--- src/rtl/alu_exec_if.sv ---
// Handshake bundle between the execute-stage ALU and its neighbours:
// an operation/operand request channel and a result/flags response channel.
interface alu_exec_if #(
  parameter int WIDTH = 32
);
  logic             in_valid;
  logic             in_ready;
  logic [3:0]       aluctl;
  logic [WIDTH-1:0] a;
  logic [WIDTH-1:0] b;
  logic             out_valid;
  logic             out_ready;
  logic [WIDTH-1:0] result;
  logic             zero;
  logic             overflow;

  modport master (
    output in_valid, aluctl, a, b, out_ready,
    input  in_ready, out_valid, result, zero, overflow
  );

  modport slave (
    input  in_valid, aluctl, a, b, out_ready,
    output in_ready, out_valid, result, zero, overflow
  );
endinterface

--- src/rtl/alu_exec.sv ---
// Execute-stage ALU: single-cycle logic/add/sub/slt, iterative shift-add MUL,
// registered result with zero/overflow flags over a valid/ready handshake.
module alu_exec #(
  parameter int WIDTH = 32
) (
  input  logic       clk,
  input  logic       rst,
  alu_exec_if.slave  bus
);

  localparam int CW = $clog2(WIDTH + 1);
  localparam logic [CW-1:0] CNT_INIT = CW'(WIDTH);
  localparam logic [CW-1:0] CNT_ONE  = CW'(1);

  localparam logic [3:0] OP_AND = 4'd0;
  localparam logic [3:0] OP_OR  = 4'd1;
  localparam logic [3:0] OP_ADD = 4'd2;
  localparam logic [3:0] OP_MUL = 4'd3;
  localparam logic [3:0] OP_SUB = 4'd6;
  localparam logic [3:0] OP_SLT = 4'd7;
  localparam logic [3:0] OP_NOR = 4'd12;
  localparam logic [3:0] OP_XOR = 4'd13;

  typedef enum logic [1:0] {
    IDLE = 2'd0,
    MUL  = 2'd1,
    DONE = 2'd2
  } state_e;

  // Returns {overflow, result} for every single-cycle opcode.
  function automatic logic [WIDTH:0] alu_op(input logic [3:0]       ctl,
                                            input logic [WIDTH-1:0] x,
                                            input logic [WIDTH-1:0] y);
    logic [WIDTH-1:0] r;
    logic             o;
    r = '0;
    o = 1'b0;
    case (ctl)
      OP_AND: r = x & y;
      OP_OR:  r = x | y;
      OP_ADD: begin
        r = x + y;
        o = (x[WIDTH-1] == y[WIDTH-1]) && (r[WIDTH-1] != x[WIDTH-1]);
      end
      OP_SUB: begin
        r = x - y;
        o = (x[WIDTH-1] != y[WIDTH-1]) && (r[WIDTH-1] != x[WIDTH-1]);
      end
      OP_SLT: r = {{(WIDTH-1){1'b0}}, ($signed(x) < $signed(y))};
      OP_NOR: r = ~(x | y);
      OP_XOR: r = x ^ y;
      default: begin
        r = '0;
        o = 1'b0;
      end
    endcase
    return {o, r};
  endfunction

  state_e           state_q, state_d;
  logic [WIDTH-1:0] result_q, result_d;
  logic             zero_q, zero_d;
  logic             ovf_q, ovf_d;
  logic             out_valid_q, out_valid_d;
  logic [WIDTH-1:0] mcand_q, mcand_d;
  logic [WIDTH-1:0] mplier_q, mplier_d;
  logic [WIDTH-1:0] acc_q, acc_d;
  logic [CW-1:0]    cnt_q, cnt_d;

  logic             in_ready_s;
  logic             accept_s;
  logic [WIDTH:0]   op_res_s;
  logic [WIDTH-1:0] mul_sum_s;

  // Next-state, handshake and datapath decode.
  always_comb begin
    state_d     = state_q;
    result_d    = result_q;
    zero_d      = zero_q;
    ovf_d       = ovf_q;
    mcand_d     = mcand_q;
    mplier_d    = mplier_q;
    acc_d       = acc_q;
    cnt_d       = cnt_q;

    case (state_q)
      IDLE:    in_ready_s = 1'b1;
      MUL:     in_ready_s = 1'b0;
      DONE:    in_ready_s = bus.out_ready;
      default: in_ready_s = 1'b0;
    endcase

    accept_s  = bus.in_valid && in_ready_s;
    op_res_s  = alu_op(bus.aluctl, bus.a, bus.b);
    mul_sum_s = acc_q + (mplier_q[0] ? mcand_q : '0);

    case (state_q)
      IDLE, DONE: begin
        if (accept_s) begin
          if (bus.aluctl == OP_MUL) begin
            mcand_d  = bus.a;
            mplier_d = bus.b;
            acc_d    = '0;
            cnt_d    = CNT_INIT;
            state_d  = MUL;
          end else begin
            result_d = op_res_s[WIDTH-1:0];
            zero_d   = (op_res_s[WIDTH-1:0] == '0);
            ovf_d    = op_res_s[WIDTH];
            state_d  = DONE;
          end
        end else if (state_q == DONE && bus.out_ready) begin
          state_d = IDLE;
        end else begin
          state_d = state_q;
        end
      end
      MUL: begin
        acc_d    = mul_sum_s;
        mcand_d  = mcand_q << 1;
        mplier_d = mplier_q >> 1;
        cnt_d    = cnt_q - CNT_ONE;
        if (cnt_q == CNT_ONE) begin
          result_d = mul_sum_s;
          zero_d   = (mul_sum_s == '0);
          ovf_d    = 1'b0;
          state_d  = DONE;
        end else begin
          state_d  = MUL;
        end
      end
      default: state_d = IDLE;
    endcase

    out_valid_d = (state_d == DONE);
  end

  // State and output registers; reset abandons any multiply in flight.
  always_ff @(posedge clk) begin
    if (rst) begin
      state_q     <= IDLE;
      result_q    <= '0;
      zero_q      <= 1'b0;
      ovf_q       <= 1'b0;
      out_valid_q <= 1'b0;
      mcand_q     <= '0;
      mplier_q    <= '0;
      acc_q       <= '0;
      cnt_q       <= '0;
    end else begin
      state_q     <= state_d;
      result_q    <= result_d;
      zero_q      <= zero_d;
      ovf_q       <= ovf_d;
      out_valid_q <= out_valid_d;
      mcand_q     <= mcand_d;
      mplier_q    <= mplier_d;
      acc_q       <= acc_d;
      cnt_q       <= cnt_d;
    end
  end

  assign bus.in_ready  = in_ready_s;
  assign bus.out_valid = out_valid_q;
  assign bus.result    = result_q;
  assign bus.zero      = zero_q;
  assign bus.overflow  = ovf_q;

endmodule

--- src/flat_wrapper.sv ---
// flat-port wrapper written by rule: the top's interface ports become plain ports
module alu_exec_flat 
#(
  parameter int WIDTH = 32
)
  (clk, rst, bus_in_valid, bus_aluctl, bus_a, bus_b, bus_out_ready, bus_in_ready, bus_out_valid, bus_result, bus_zero, bus_overflow);
  alu_exec_if #(.WIDTH(WIDTH)) bus_i ();
  input  logic clk;
  input  logic rst;
  input wire logic [$bits(bus_i.in_valid)-1:0] bus_in_valid;
  input wire logic [$bits(bus_i.aluctl)-1:0] bus_aluctl;
  input wire logic [$bits(bus_i.a)-1:0] bus_a;
  input wire logic [$bits(bus_i.b)-1:0] bus_b;
  input wire logic [$bits(bus_i.out_ready)-1:0] bus_out_ready;
  output wire logic [$bits(bus_i.in_ready)-1:0] bus_in_ready;
  output wire logic [$bits(bus_i.out_valid)-1:0] bus_out_valid;
  output wire logic [$bits(bus_i.result)-1:0] bus_result;
  output wire logic [$bits(bus_i.zero)-1:0] bus_zero;
  output wire logic [$bits(bus_i.overflow)-1:0] bus_overflow;
  assign bus_i.in_valid = bus_in_valid;
  assign bus_i.aluctl = bus_aluctl;
  assign bus_i.a = bus_a;
  assign bus_i.b = bus_b;
  assign bus_i.out_ready = bus_out_ready;
  assign bus_in_ready = bus_i.in_ready;
  assign bus_out_valid = bus_i.out_valid;
  assign bus_result = bus_i.result;
  assign bus_zero = bus_i.zero;
  assign bus_overflow = bus_i.overflow;
  alu_exec #(.WIDTH(WIDTH)) u_core (.clk(clk), .rst(rst), .bus(bus_i));
endmodule
--- config.mk ---
export PLATFORM = asap7
export DESIGN_NAME = alu_exec_flat
export DESIGN_NICKNAME = d
export VERILOG_FILES = /design/src/rtl/alu_exec_if.sv /design/src/rtl/alu_exec.sv /design/src/flat_wrapper.sv
export SDC_FILE = /design/constraint.sdc
export NUM_CORES = 1
export LEC_CHECK = 0
export BUFFER_PORTS_ARGS = -buffer_cell BUFx3_ASAP7_75t_R
export CAP_MARGIN = 20
export CORE_MARGIN = 0.5
export CORE_UTILIZATION = 52
export CORNER = WC
export DETAILED_ROUTE_END_ITERATION = 10
export PLACE_DENSITY_LB_ADDON = 0.1
export RECOVER_POWER = 25
export SYNTH_ARGS = -nofsm -noshare
export SYNTH_HDL_FRONTEND = slang
export SYNTH_SLANG_ARGS = --single-unit
--- constraint.sdc ---
# times in ps, capacitances in fF
create_clock -name clk -period 1090 [get_ports clk]
set_input_delay 163.5 -clock clk [delete_from_list [all_inputs] [get_ports clk]]
set_output_delay 163.5 -clock clk [all_outputs]
set_load 1 [all_outputs]
==> impl_metrics.yaml, run 1 <==
global_routing:
  grt_usage_pct: 14.87
  grt_first_pass_wirelength_um: 9439
  grt_pass1_vias: 16983
  grt_max_degree: 81
  grt_remaining_overflow: 0
detailed_routing:
  route.m4.wl_um: 659
  dr_wl_m3_um: 2964
  drc: 0
  drtAntennaViolNets: 0
  post_drt_wl_per_cell_um: 2.852
  drt_iter0_markers: 479
  routed-via-count: 19355
  vias_per_cell: 8.822
  wl_um: 6257
  dr.pass1.iters: 5
  drt-m2-wl_um: 2520
clock_network:
  root_buffer: "BUFx8"
  clk_pin_slew_ps: 20
  cts_tree: "done"
  cts_resized: 0
  clkSinkCount: 138
  clock_latency_ps: 121
  postCtsSetupBuffers: 0
  htreeDepth: 4
  postCtsHoldBufs: 0
  cts_buffers: 17
  cts.path.max_buffers: 2
logic_synthesis:
  yosysTopAreaCell: "DFFHQNx1"
  yosysSeqAreaShare_pct: 16.83
  synthAdderAreaFrac_pct: 4.373
  synth-simple-area-share_pct: 23.33
  synth_compound_area_share_pct: 35.96
  syn_area_um2: 239.0
  syn_avg_cell_area_um2: 0.1163
  synth.distinct_cells: 43
  synth_area_leaders: "DFFHQNx1 17%, XNOR2x2 6.7%, AO21x1 6.5%"
  ys_async_sr_fraction_pct: 0
  synthXorXnorAreaFrac_pct: 10.63
  netlist_instances: 2055
  synth-main-ff-cell: "DFFHQNx1"
  synth_comb_area_leader: "compound AO/OA/AOI/OAI gates"
  synth.top_cell.area_share_pct: 16.83
  yosysWarnings: 1
  synth_fp_nets: 2130
  ys_ff_latch: 138
placement:
  dp_hpwl_um: 4760
  portBuffers: 107
  routabilityCongestion: 0.6018
sta:
  setup_violations: 0
  final_hold_viol_count: 0
  worst_pin_slew_ps: 426.5
  fmax_mhz: 1102
  min_period_ps: 907.6
  drv_slew: 81
  fin_crit_sh_pct: 83.27
  rsz0062_at_grt: "false"
  skew_ps: 10.60
  fin_tns_setup_ps: 0
  max-slew-margin-rel_pct: -33.27
hold_path:
  hold_class: "reg -> reg"
floorplanning:
  die_y_um: 22.44
  fp.dieW_um: 22.44
  dieArea_um2: 503.6
  rows: 79
  start_util_pct: 52.41
  num_io_pins: 108
  fp.coreArea_um2: 456.1
pwr:
  vdd_drop_max_mv: 1.744
  finalPower_w: 0.0004398
  p_leak_nw: 3058
  p_per_area_mw_per_mm2: 1764
setup_path:
  required_ps: 1185
  end_kind: "flip-flop"
  start_kind: "flip-flop"
  worst-path-max-fanout: 65
  path_class: "reg -> reg"
  worstPathArrival_ps: 1002
layout:
  antennaDiodeCount: 0
  final_cell_mix: "178 x AO21x1, 172 x INVx1, 158 x AND2x2"
  final_common_cell: "AO21x1"
  drive_gt1_share_pct: 39.73
  final_nets: 2098
  syn_to_final_growth_pct: 4.306
status:
  status: "complete, but fails checks"
  violations: "slew limit"
job:
  drv_cap: 0
-- critical path: stages (launching register included) --
cell      delay (ps)
DFFHQNx3         118
BUFx5             85
NOR2x1            44
XNOR2x2           66
AO32x1            60
AO21x1            37
AO32x1            55
AO32x1            63
XNOR2x2           52
AND3x1            36
AND5x1            66
AND4x1            48
AND5x1            70
OA31x2            45
-- synth_stat cells (all sizes together), types with 24 or more instances --
master / n
AND3: 66
OR3: 46
INV: 172
AOI21: 100
DFFHQN: 138
AO32: 35
OR2: 64
NAND2: 89
OA21: 114
OA211: 38
AOI22: 24
AO221: 89
NOR2: 108
OAI21: 30
XOR2: 54
AND4: 31
AND2: 158
XNOR2: 104
BUF: 181
MAJ: 75
AO21: 178
-- per-stage QoR --
| stage | cells | util, % | hold WS [ps] | setup slack (ps) | cell area, µm² |
|---|---|---|---|---|---|
| floorplan | 2055 | - | 74.61 | 32.66 | 239.0 |
| global route | 2194 | 54.66 | 78.07 | 169.0 | 249.3 |
| detailed placement | 2162 | 52.93 | 77.26 | 137.9 | 241.4 |
| global placement | 2162 | 52.93 | 76.63 | 141.5 | 241.4 |
| CTS | 2194 | 54.80 | 77.37 | 201.9 | 249.9 |
| finish | 2194 | 54.66 | 76.80 | 182.4 | 249.3 |
-- worst paths after layout --
| path | startpoint | endpoint | slack (ps) | depth (start not counted) |
|---|---|---|---|---|
| min reg2reg | u_core.mplier_q[16] | u_core.mplier_q[16] | 77 | 1 |
| max | u_core.mplier_q[0] | u_core.bus.zero | 182 | 13 |
| max reg2reg | u_core.mplier_q[0] | u_core.bus.zero | 182 | 13 |
| min | u_core.mplier_q[16] | u_core.mplier_q[16] | 77 | 1 |
-- state kept, by name, summed over array words and instances, names as in the netlist --
register	flops
u_core.acc_q	32
u_core.bus.result	32
u_core.mplier_q	32
u_core.bus.overflow	1
u_core.mcand_q	32
u_core.cnt_q	6
u_core.state_q	2
u_core.bus.zero	1
-- per-layer routing --
layer	global-route usage, %	vias to the layer above
M7	0	-
M2	37.15	10739
M5	2.400	2
M4	4.247	122
M3	28.77	1226
M1	-	7266
M6	0	0
-- cell type report --
type                            count  area (µm²)
Fill cell                        2542       206.8
Multi-Input combinational cell   1564       177.6
Sequential cell                   138       40.27
Timing Repair Buffer              130       10.85
Inverter                          172       7.523
Clock buffer                       22       6.576
Tap cell                          158       4.607
Clock inverter                     10       1.939
-- power breakdown --
group | internal [W] | switching, W
Clock | 0.000107 | 0.0000630
Sequential | 0.000125 | 0.00000379
Combinational | 0.0000641 | 0.0000736
-- logic make-up after synthesis --
kind of cell,count (synthesis)
xor+xnor,158
flops,138
simple gates,612
buf+inv,353
compound gates,716
fa+ha+maj,78
Power figures use the tool's default switching activity.
==> run 2, diff against run 1 <==
==> constraint.sdc (replaced) <==
# times in ps, capacitances in fF
create_clock -name clk -period 880 [get_ports clk]
set_input_delay 132 -clock clk [delete_from_list [all_inputs] [get_ports clk]]
set_output_delay 132 -clock clk [all_outputs]
set_load 1 [all_outputs]
==> run 2 against run 1 <==
Wire length is essentially flat. Count of clock-buffer cells in the layout grew 2. First-iteration DRC count shrank 13%. The run still ends with slew limit unresolved. Sequential cell count is the same. Critical endpoint unchanged. Via count grew 2.2%. Largest cell class unchanged. Utilization grew 0.79 points. Largest power group unchanged.
==> impl_metrics.yaml, run 2 (synthesized netlist as in run 1, its figures left out) <==
setup_path:
  required_ps: 975
  startpoint: "u_core.mplier_q[0]"
  reg2reg_from: "u_core.mplier_q[0]"
  worst-path-max-fanout: 35
  start_kind: "flip-flop"
  end_kind: "flip-flop"
  worstPathArrival_ps: 933
  path_class: "reg -> reg"
  reg2reg_depth: 14
clock_network:
  root_buffer: "BUFx8"
  cts_buffers: 17
  clk_pin_slew_ps: 20
  clkSinkCount: 138
  cts.path.max_buffers: 2
  cts_resized: 0
  htreeDepth: 4
  postCtsHoldBufs: 0
  cts_tree: "done"
  clock_latency_ps: 121
  postCtsSetupBuffers: 0
pwr:
  comb_power_share_pct: 31.8
  p_leak_nw: 3133
  vdd_drop_max_mv: 1.998
  power_frac_clock_pct: 39.1
  p_sw_share_pct: 31.24
  p_sw_w: 0.0001727
  internal_power_w: 0.0003770
  power_frac_seq_pct: 29.1
  p_per_area_mw_per_mm2: 2186
sta:
  setup_violations: 0
  worst_pin_slew_ps: 406.8
  fmax_mhz: 1192
  timing.hold.ws_ps: 70.83
  rsz0062_at_grt: "false"
  max-slew-margin-rel_pct: -27.13
  min_period_ps: 838.6
  fin_crit_sh_pct: 95.30
  skew_ps: 11.13
  setup_ws_ps: 41.36
  drv_slew: 78
  final_hold_viol_count: 0
layout:
  seq_area_um2: 40.27
  final_nets: 2144
  stdcell_count: 2240
  syn_to_final_growth_pct: 5.807
  final_common_cell: "AO21x1"
  multiInputGateArea_um2: 177.6
  stdcell_area_um2: 252.9
  antennaDiodeCount: 0
  final_cell_mix: "178 x AO21x1, 171 x INVx1, 158 x AND2x2"
  drive_gt1_share_pct: 41.16
  final_core_util_pct: 55.45
  nFillCells: 2580
detailed_routing:
  dr.pass1.iters: 4
  drc: 0
  post_drt_wl_per_cell_um: 2.795
  vias_per_cell: 8.830
  wl_um: 6261
  drtAntennaViolNets: 0
  drt_iter0_markers: 415
  routed-via-count: 19779
  dr_wl_m3_um: 2976
  drt-m2-wl_um: 2529
  route.m4.wl_um: 637
floorplanning:
  fp.dieW_um: 22.44
  num_io_pins: 108
  fp.coreArea_um2: 456.1
  rows: 79
  dieArea_um2: 503.6
  start_util_pct: 52.41
  die_y_um: 22.44
status:
  violations: "slew limit"
  status: "complete, but fails checks"
hold_path:
  hold_path_depth: 2
  hold_class: "in -> reg"
  min-delay-start: "rst"
job:
  drv_cap: 0
global_routing:
  grt_remaining_overflow: 0
  grt_first_pass_wirelength_um: 9435
  grt_pass1_vias: 17348
  grt_usage_pct: 14.79
  grt_max_degree: 78
placement:
  dp_hpwl_um: 4848
  portBuffers: 107
  pre_cts_ws_ps: -13.12
  routabilityCongestion: 0.6089
  placedCellCount: 2208
  placed_cell_area_um2: 245.2
## run 2: path summary, 6_finish.rpt
kind / end / slack, ps
worst min register to register: u_core.mplier_q[5] / 77
worst min-delay path: u_core.bus.overflow / 71
worst max register to register: u_core.bus.zero / 41
worst max-delay path: u_core.bus.zero / 41
## run 2: critical path: stages, from the launching register on
cell	delay (ps)
DFFHQNx3	109
BUFx6f	67
BUFx6f	60
BUFx2	76
AO21x1	40
AO32x1	50
AND4x1	58
AND4x1	52
AOI211x1	24
OA21x2	48
XNOR2x2	44
OR3x1	44
INVx1	15
AND5x1	67
OA31x2	44
## run 2: cell type report
class / count / share of cell area, %
Multi-Input combinational cell: 1564 / 70.23
Sequential cell: 138 / 15.92
Timing Repair Buffer: 176 / 5.770
Inverter: 172 / 2.980
Clock buffer: 24 / 2.802
Tap cell: 158 / 1.822
Clock inverter: 8 / 0.4727
## run 2: stage by stage
stage	power, W	TNS, ps
after floorplan	0.0003098	-21.56
after global placement	0.0003392	-5.428
after detailed placement	0.0003402	-13.12
after CTS	0.0005541	0
after global routing	0.0005673	0
final	0.0005528	0
## run 2: power by group through the flow
| stage | logic (W) | registers (W) | clock network [W] |
|---|---|---|---|
| finish | 0.000176 | 0.000161 | 0.000216 |
| global route | 0.000182 | 0.000161 | 0.000224 |
| CTS | 0.000175 | 0.000161 | 0.000218 |
| detailed placement | 0.000175 | 0.000165 | 0 |
| global placement | 0.000174 | 0.000165 | 0 |
| floorplan | 0.000147 | 0.000163 | 0 |
## run 2: layer usage
metal,up-vias,GRT usage [%]
M7,-,0
M6,0,0
M5,6,2.543
M4,132,3.794
M3,1287,28.66
M2,10998,37.14
M1,7356,-
==> run 3, diff against run 2 <==
--- a/config.mk
+++ b/config.mk
@@ -11,7 +11,7 @@
 export CORE_UTILIZATION = 52
 export CORNER = WC
 export DETAILED_ROUTE_END_ITERATION = 10
-export PLACE_DENSITY_LB_ADDON = 0.1
+export PLACE_DENSITY = 0.83
 export RECOVER_POWER = 25
 export SYNTH_ARGS = -nofsm -noshare
 export SYNTH_HDL_FRONTEND = slang
==> constraint.sdc (replaced) <==
# times in ps, capacitances in fF
create_clock -name clk -period 950 [get_ports clk]
set_input_delay 142.5 -clock clk [delete_from_list [all_inputs] [get_ports clk]]
set_output_delay 142.5 -clock clk [all_outputs]
set_load 1 [all_outputs]
==> run 3 against run 2 <==
The flow still finishes with violations (slew limit). Clock power down 10%. Final cell count down 1.7%. Wire length down 5.1%. First-iteration DRC count up 50%. Clock skew up 1.6 ps. Largest cell class unchanged. Largest power group unchanged.
==> impl_metrics.yaml, run 3 (synthesized netlist as in run 1, its figures left out) <==
floorplanning:
  num_io_pins: 108
  fp.coreArea_um2: 456.1
  fp.dieW_um: 22.44
  dieArea_um2: 503.6
  start_util_pct: 52.41
  rows: 79
  die_y_um: 22.44
hold_path:
  min-delay-start: "bus_a[0]"
  hold_class: "in -> reg"
pwr:
  internal_power_w: 0.0003394
  p_sw_share_pct: 31.91
  power_frac_seq_pct: 29.6
  power_frac_clock_pct: 38.7
  comb_power_share_pct: 31.8
  p_sw_w: 0.0001605
  p_per_area_mw_per_mm2: 2014
  vdd_drop_max_mv: 1.479
  p_leak_nw: 3075
  finalPower_w: 0.0005029
layout:
  final_common_cell: "AO21x1"
  antennaDiodeCount: 0
  syn_to_final_growth_pct: 4.483
  final_cell_mix: "178 x AO21x1, 171 x INVx1, 158 x AND2x2"
  drive_gt1_share_pct: 40.02
  final_nets: 2106
clock_network:
  clkSinkCount: 138
  clk_pin_slew_ps: 21
  postCtsHoldBufs: 0
  cts_tree: "done"
  cts.path.max_buffers: 2
  htreeDepth: 4
  clock_latency_ps: 121
  root_buffer: "BUFx8"
  postCtsSetupBuffers: 0
  cts_resized: 0
  cts_buffers: 17
sta:
  fin_tns_setup_ps: 0
  timing.hold.ws_ps: 67.41
  worst_pin_slew_ps: 410.9
  setup_ws_ps: 77.65
  min_period_ps: 872.3
  fmax_mhz: 1146
  drv_slew: 79
  max-slew-margin-rel_pct: -28.39
  fin_crit_sh_pct: 91.83
  rsz0062_at_grt: "false"
  skew_ps: 12.76
  setup_violations: 0
  final_hold_viol_count: 0
placement:
  routabilityCongestion: 0.6111
  dp_hpwl_um: 4486
  pre_cts_ws_ps: 19.31
  portBuffers: 107
global_routing:
  use_m2_pct: 32.19
  grt_remaining_overflow: 0
  busiest_layer: "M2"
  grt_pass1_vias: 17281
  grt_first_pass_wirelength_um: 8992
  m4_usage_pct: 3.740
  grt.m3_usage_pct: 28.49
  grt_max_degree: 84
  grt_usage_pct: 13.82
detailed_routing:
  post_drt_wl_per_cell_um: 2.698
  dr.pass1.iters: 4
  wl_um: 5942
  drt_iter0_markers: 622
  vias_per_cell: 9.036
  drc: 0
  drtAntennaViolNets: 0
  routed-via-count: 19897
setup_path:
  required_ps: 1043
  path_class: "reg -> reg"
  reg2reg_from: "u_core.mcand_q[0]"
  crit_slowest_cell: "DFFHQNx1"
  worstPathArrival_ps: 965
  end_kind: "flip-flop"
  startpoint: "u_core.mcand_q[0]"
  worst-path-max-fanout: 4
  cpPeakStageDelay_ps: 95
  start_kind: "flip-flop"
  critical_path.cell_chain: "INVx1 > AND3x1 > FAx1 > NOR2x1 > MAJx2 > AO21x1 > AO21x1 > AO32x1 > AO32x1 > XNOR2x2 > AND3x1 > AND5x1 > AND4x1 > AND5x1 > OA31x2"
status:
  status: "complete, but fails checks"
  violations: "slew limit"
job:
  drv_cap: 0
==> run 3: cell count changes in the layout (fill, tap and decap cells not counted), sizes merged <==
| cell | delta |
|---|---|
| INV | +2 |
| CKINVDC | +1 |
| BUF | -41 |
==> run 3: power groups by stage <==
stage / Clock, W / Combinational (W) / Sequential (W)
2_1_floorplan: 0 / 0.000136 / 0.000151
5_1_grt: 0.000200 / 0.000165 / 0.000149
4_1_cts: 0.000195 / 0.000159 / 0.000149
6_report: 0.000194 / 0.000160 / 0.000149
3_3_place_gp: 0 / 0.000157 / 0.000153
3_5_place_dp: 0 / 0.000158 / 0.000153
==> run 3: layer usage <==
layer	vias up	wire length, µm
M5	0	151
M7	-	0
M4	173	777
M3	1665	2963
M2	10778	2048
M6	0	0
M1	7281	-
==> run 3: worst paths after layout <==
check,to,slack [ps],cells after the start
worst max-delay path,u_core.bus.zero,78,15
worst min-delay path,u_core.mcand_q[0],67,3
worst max register to register,u_core.bus.zero,78,15
worst min register to register,u_core.mplier_q[9],77,1
==> run 3: area by class of cell <==
cell class	count	area (µm²)
fill	2161	206.4
multi-input combinational	1564	177.6
sequential	138	40.27
timing repair buffer	138	11.49
inverter	172	7.538
clock buffer	21	6.503
tap	158	4.607
clock inverter	11	1.779
==> run 3: critical path, delay by kind of cell, from the launching register on <==
kind	cells	cell delay, ps
buffers and inverters	1	25
adder cells (fa/ha/maj)	2	122
AND/OR/NAND/NOR	6	300
XOR/XNOR	1	51
flip-flops	1	95
AO/OA/AOI/OAI	5	248
==> run 3: metrics by stage <==
stage,std cells,util [%],instance area (µm²)
global placement,2170,53.06,242.0
finish,2202,54.76,249.8
global route,2202,54.76,249.8
CTS,2202,54.88,250.3
detailed placement,2170,53.06,242.0
floorplan,2055,-,239.6
